<file path="config.mk">
export PLATFORM = ihp-sg13g2
export DESIGN_NAME = limiter_gain_ctrl
export DESIGN_NICKNAME = d
export VERILOG_FILES = /design/src/rtl/limiter_gain_ctrl.sv
export SDC_FILE = /design/constraint.sdc
export NUM_CORES = 1
export LEC_CHECK = 0
export BUFFER_PORTS_ARGS = -buffer_cell sg13g2_buf_2
export CAP_MARGIN = 25
export CELL_PAD_IN_SITES_DETAIL_PLACEMENT = 0
export CELL_PAD_IN_SITES_GLOBAL_PLACEMENT = 1
export CORE_MARGIN = 20
export CORE_UTILIZATION = 35
export CTS_BUF_LIST = sg13g2_buf_8
export DETAILED_ROUTE_END_ITERATION = 8
export PLACE_DENSITY_LB_ADDON = 0.1
export SYNTH_ARGS = -nofsm -noshare
export SYNTH_HDL_FRONTEND = slang
export SYNTH_SLANG_ARGS = --single-unit
export TNS_END_PERCENT = 20
</file>
<file path="constraint.sdc">
create_clock -name clock -period 5.7 [get_ports clock]
set_input_delay 1.14 -clock clock [delete_from_list [all_inputs] [get_ports clock]]
set_output_delay 1.14 -clock clock [all_outputs]
set_load 0.02 [all_outputs]
</file>
<file path="src/rtl/limiter_gain_ctrl.sv">
// Limiter gain-envelope controller: THRESH/|x| target via restoring divider,
// attack/hold/release smoothing of a Q1.20 gain. Option: LIMITER_GAIN_CTRL_HOLD_EN.
module limiter_gain_ctrl #(
  parameter int WIDTH         = 32,
  parameter int FRAC          = 20,
  parameter int THRESH        = 524288,
  parameter int HOLD_SAMPLES  = 64,
  parameter int ATTACK_SHIFT  = 2,
  parameter int RELEASE_SHIFT = 8
) (
  input  logic             clock,
  input  logic             reset,
  input  logic             io_in_valid,
  output logic             io_in_ready,
  input  logic [WIDTH-1:0] io_in_value,
  output logic             io_out_valid,
  input  logic             io_out_ready,
  output logic [FRAC:0]    io_out_gain,
  output logic [1:0]       io_mode
);

  localparam int GW = FRAC + 1;
  localparam int DW = 33;
  localparam int CW = $clog2(GW);
  localparam logic [DW-1:0] UNITY = DW'(1) << FRAC;
  localparam logic [DW-1:0] TH = DW'(THRESH);
  localparam logic [WIDTH-1:0] MIN_NEG = {1'b1, {(WIDTH-1){1'b0}}};
  localparam logic [WIDTH-1:0] MAX_POS = {1'b0, {(WIDTH-1){1'b1}}};

  typedef enum logic [1:0] {S_IDLE, S_DIV, S_UPD, S_OUT} state_t;
  typedef enum logic [1:0] {M_IDLE, M_ATTACK, M_HOLD, M_RELEASE} mode_t;

  state_t state, state_nx;
  mode_t  mode;

  logic [GW-1:0] gain;
  logic [GW-1:0] tgt;
  logic [DW-2:0] rem;
  logic [DW-1:0] dvs;
  logic [GW-1:0] nbits;
  logic [CW-1:0] dcnt;

  logic [WIDTH-1:0] x_abs;
  logic             over;
  logic [DW-1:0]    trial;
  logic             ge;
  logic [DW-1:0]    g33, t33;
  logic [DW-1:0]    atk_step, atk_new;
  logic [DW-1:0]    rel_step, rel_new;
  logic             hold_nz;

  always_comb begin
    x_abs = io_in_value;
    if (io_in_value == MIN_NEG)
      x_abs = MAX_POS;
    else if (io_in_value[WIDTH-1])
      x_abs = -io_in_value;
  end

  assign over  = DW'(x_abs) > TH;
  assign trial = {rem, nbits[GW-1]};
  assign ge    = trial >= dvs;

  always_comb begin
    g33 = DW'(gain);
    t33 = DW'(tgt);
    atk_step = (g33 - t33) >> ATTACK_SHIFT;
    if (atk_step == '0) atk_step = DW'(1);
    atk_new = g33 - atk_step;
    if (atk_new < t33) atk_new = t33;
    rel_step = (UNITY - g33) >> RELEASE_SHIFT;
    if (rel_step == '0) rel_step = DW'(1);
    rel_new = g33 + rel_step;
    if (rel_new > UNITY) rel_new = UNITY;
  end

`ifdef LIMITER_GAIN_CTRL_HOLD_EN
  localparam int HCW = $clog2(HOLD_SAMPLES + 1);
  logic [HCW-1:0] hold_cnt;
  assign hold_nz = hold_cnt != '0;

  always_ff @(posedge clock or posedge reset) begin
    if (reset)
      hold_cnt <= '0;
    else if (state == S_UPD) begin
      if (t33 < g33)
        hold_cnt <= HCW'(HOLD_SAMPLES);
      else if (hold_nz)
        hold_cnt <= hold_cnt - 1'b1;
    end
  end
`else
  // A negative hold length is meaningless; this is always false.
  assign hold_nz = HOLD_SAMPLES < 0;
`endif

  always_ff @(posedge clock or posedge reset) begin
    if (reset)
      state <= S_IDLE;
    else
      state <= state_nx;
  end

  always_comb begin
    state_nx     = state;
    io_in_ready  = 1'b0;
    io_out_valid = 1'b0;
    unique case (state)
      S_IDLE: begin
        io_in_ready = 1'b1;
        if (io_in_valid)
          state_nx = over ? S_DIV : S_UPD;
      end
      S_DIV: begin
        if (dcnt == CW'(FRAC))
          state_nx = S_UPD;
      end
      S_UPD: state_nx = S_OUT;
      S_OUT: begin
        io_out_valid = 1'b1;
        if (io_out_ready)
          state_nx = S_IDLE;
      end
      default: state_nx = S_IDLE;
    endcase
  end

  always_ff @(posedge clock or posedge reset) begin
    if (reset) begin
      gain  <= GW'(UNITY);
      mode  <= M_IDLE;
      tgt   <= '0;
      rem   <= '0;
      dvs   <= '0;
      nbits <= '0;
      dcnt  <= '0;
    end else begin
      unique case (state)
        S_IDLE: begin
          if (io_in_valid) begin
            dvs   <= DW'(x_abs);
            // Dividend THRESH<<FRAC: high part preloaded, low FRAC+1 bits shifted in.
            rem   <= (DW-1)'(TH >> 1);
            nbits <= GW'(TH[0]) << FRAC;
            dcnt  <= '0;
            tgt   <= over ? '0 : GW'(UNITY);
          end
        end
        S_DIV: begin
          rem   <= ge ? (DW-1)'(trial - dvs) : (DW-1)'(trial);
          tgt   <= {tgt[GW-2:0], ge};
          nbits <= nbits << 1;
          dcnt  <= dcnt + 1'b1;
        end
        S_UPD: begin
          if (t33 < g33) begin
            gain <= GW'(atk_new);
            mode <= M_ATTACK;
          end else if (hold_nz) begin
            mode <= M_HOLD;
          end else if (g33 < UNITY) begin
            gain <= GW'(rel_new);
            mode <= M_RELEASE;
          end else begin
            mode <= M_IDLE;
          end
        end
        default: ;
      endcase
    end
  end

  assign io_out_gain = gain;
  assign io_mode     = mode;

endmodule

</file>
==> out/qor.csv <==
metric;value;unit
fin_crit;5.030;ns
core_area;66870;sq um
fillers;4591;
worstMarginPinSlew;0.5227;ns
cts_resized;0;
antenna_left;0;
syn_inst;1961;
hold_depth;2;
place.gp.congestion;0.5085;
worstHoldPathType;flop to flop;
n_tap_cell;0;
grt_max_degree;17;
critPathRequiredTime;5.89;ns
start_util;0.3551;
wl;58790;um
synth_cell_types;40;
io_pins;61;
synth_top_area_frac;0.2352;
cts_tree;built;
relSlewSlack;0.7916;
vias;12960;
grt_first_pass_wirelength;89190;um
wl_metal3;25920;um
status;finished, violations left;
worstPathArrival;5.22;ns
drive_gt1_frac;0.07351;
cts.sinks;114;
final_hold_viol_count;0;
num_rows;68;
antenna_found_initial;0;
post-route-period-util;0.8824;
synth_ff_type;dfrbpq_1;
insertion_delay;0.33;ns
synth_most_common_cell;o21ai_1;
path_class;flop to flop;
first_global_vias;12900;
cts_made_buffers;49;
syn_avg_cell_area;12.11;sq um
syn-cell-area;23750;sq um
failed_checks;fanout limit;
route.metal4.wl;2121;um
cp_max_fo;8;
via_per_inst;6.617;
cts_root_buf;buf_8;
syn_to_final_growth;0.4432;%
routed.top_layer;Metal5;
cts_max_path_buffers;3;
fin_nets;1983;
grt_util_all_layers;0.08517;
synth_area_leaders;dfrbpq_1, xnor2_1, o21ai_1;
syn-num-nets;1997;
htree_levels;5;
cap_violations;0;
drv_fanout;1;
setup_viol;0;
start_kind;flop;
clk_pin_slew;0.03;ns
ys_seq_area_frac;0.2352;
cts_setup_buffers;0;
drc;0;
dp_hpwl;47870;um
multi_input_area;14750;sq um
endpoint_kind;flop;
die_x;300.5;um
yosysWarningCount;1;
rsz0062_at_grt;false;
drt_first_iter_violations;826;
yosys.area.top_type;dfrbpq_1;
avgRoutedWirePerCell;30.01;um
drt-metal2-wl;30730;um
worstRegToRegCells;24;
die_y;300.5;um
seqCellArea;5585;sq um
fmax;198.8;MHz
yosys_register_bits;114;
synthTopCellsByCount;o21ai_1, buf_1, nand2_1;
grt_overflow_total;0;
n_antenna_cell;0;
fin_worst_skew;0.02004;ns
drv_slew;0;
setup-tns-final;0;ns
die_area;90280;sq um
portBuffers;60;
firstDrtPassIters;4;
cts_hold_buf;0;
[metal layers]
| metal | track usage | vias up |
|---|---|---|
| Metal5 | 0 | - |
| Metal2 | 0.2083 | 6035 |
| Metal3 | 0.1368 | 285 |
| Metal4 | 0.003047 | 2 |
| Metal1 | - | 6641 |
[path summary, 6_finish.rpt]
kind                                           from                           to  slack (ns)
min in group asynchronous                     reset           tgt[3]$_DFFE_PP0P_        1.22
worst min register to register  rem[31]$_DFFE_PP0P_          rem[31]$_DFFE_PP0P_        0.30
worst min-delay path            rem[31]$_DFFE_PP0P_          rem[31]$_DFFE_PP0P_        0.30
worst max-delay path             tgt[0]$_DFFE_PP0P_   io_out_gain[2]$_DFFE_PP0P_        0.67
max in group asynchronous                     reset  io_out_gain[20]$_DFFE_PP1P_        3.38
worst max register to register   tgt[0]$_DFFE_PP0P_   io_out_gain[2]$_DFFE_PP0P_        0.67
[cells by family (layout without fill, tap and decap cells)]
group                  after synthesis  count (layout)  synth area share
AO/OA/AOI/OAI                      497             497            0.2173
AND/OR/NAND/NOR                    748             748            0.2790
flip-flops                         114             114            0.2352
multiplexers                         7               7          0.005426
buffers and inverters              400             398            0.1438
XOR/XNOR                           195             195            0.1192
[registers in the layout, indices dropped and copies added, names as in the netlist]
name         cells
state            2
dcnt             5
rem             32
dvs             31
tgt             21
io_out_gain     21
io_mode          2
[stage by stage]
step | hold WS [ns] | instance area [sq um] | util | cells | setup slack [ns]
2_1_floorplan | 0.2630 | 23750 | - | 1961 | 1.874
3_3_place_gp | 0.2785 | 22620 | 0.3382 | 1896 | 0.8151
3_5_place_dp | 0.2871 | 22620 | 0.3382 | 1896 | 0.7064
4_1_cts | 0.2892 | 23850 | 0.3567 | 1959 | 0.6696
5_1_grt | 0.3189 | 23850 | 0.3567 | 1959 | 0.1559
6_report | 0.2971 | 23850 | 0.3567 | 1959 | 0.6702
[worst max-delay path, cell delays in order (launching register included)]
cell	delay, ns
dfrbpq_1	0.23
nor2b_2	0.15
a221oi_1	0.16
o21ai_1	0.39
buf_1	0.20
a21oi_2	0.12
o21ai_1	0.29
nand4_1	0.21
nand2_1	0.08
xnor2_1	0.25
and4_1	0.32
and2_1	0.17
o21ai_1	0.13
a221oi_1	0.47
or3_2	0.28
nand2_2	0.08
a221oi_1	0.25
nand2_2	0.12
xnor2_1	0.10
nand2_2	0.07
o21ai_1	0.16
buf_1	0.22
buf_1	0.22
o21ai_1	0.10
a21o_1	0.13
[cells in the final DEF (no fill, tap or decap), drive strengths merged, types with 72 or more instances in the layout]
cell	instances
dfrbpq	114
xnor2	124
buf	239
o21ai	166
nand2	165
nand2b	75
inv	159
nor2	159
a21oi	142
nor3	72
a22oi	81
[cell type report]
type / instances / area share
clock buffer: 49 / 0.04846
clock inverter: 14 / 0.003195
inverter: 145 / 0.03355
multi-input combinational: 1447 / 0.6183
sequential: 114 / 0.2342
timing repair buffer: 190 / 0.06238
Power is left out: the tool's default activity adds up to more than one toggle a clock period on the data nets, which glitch-free logic cannot reach.
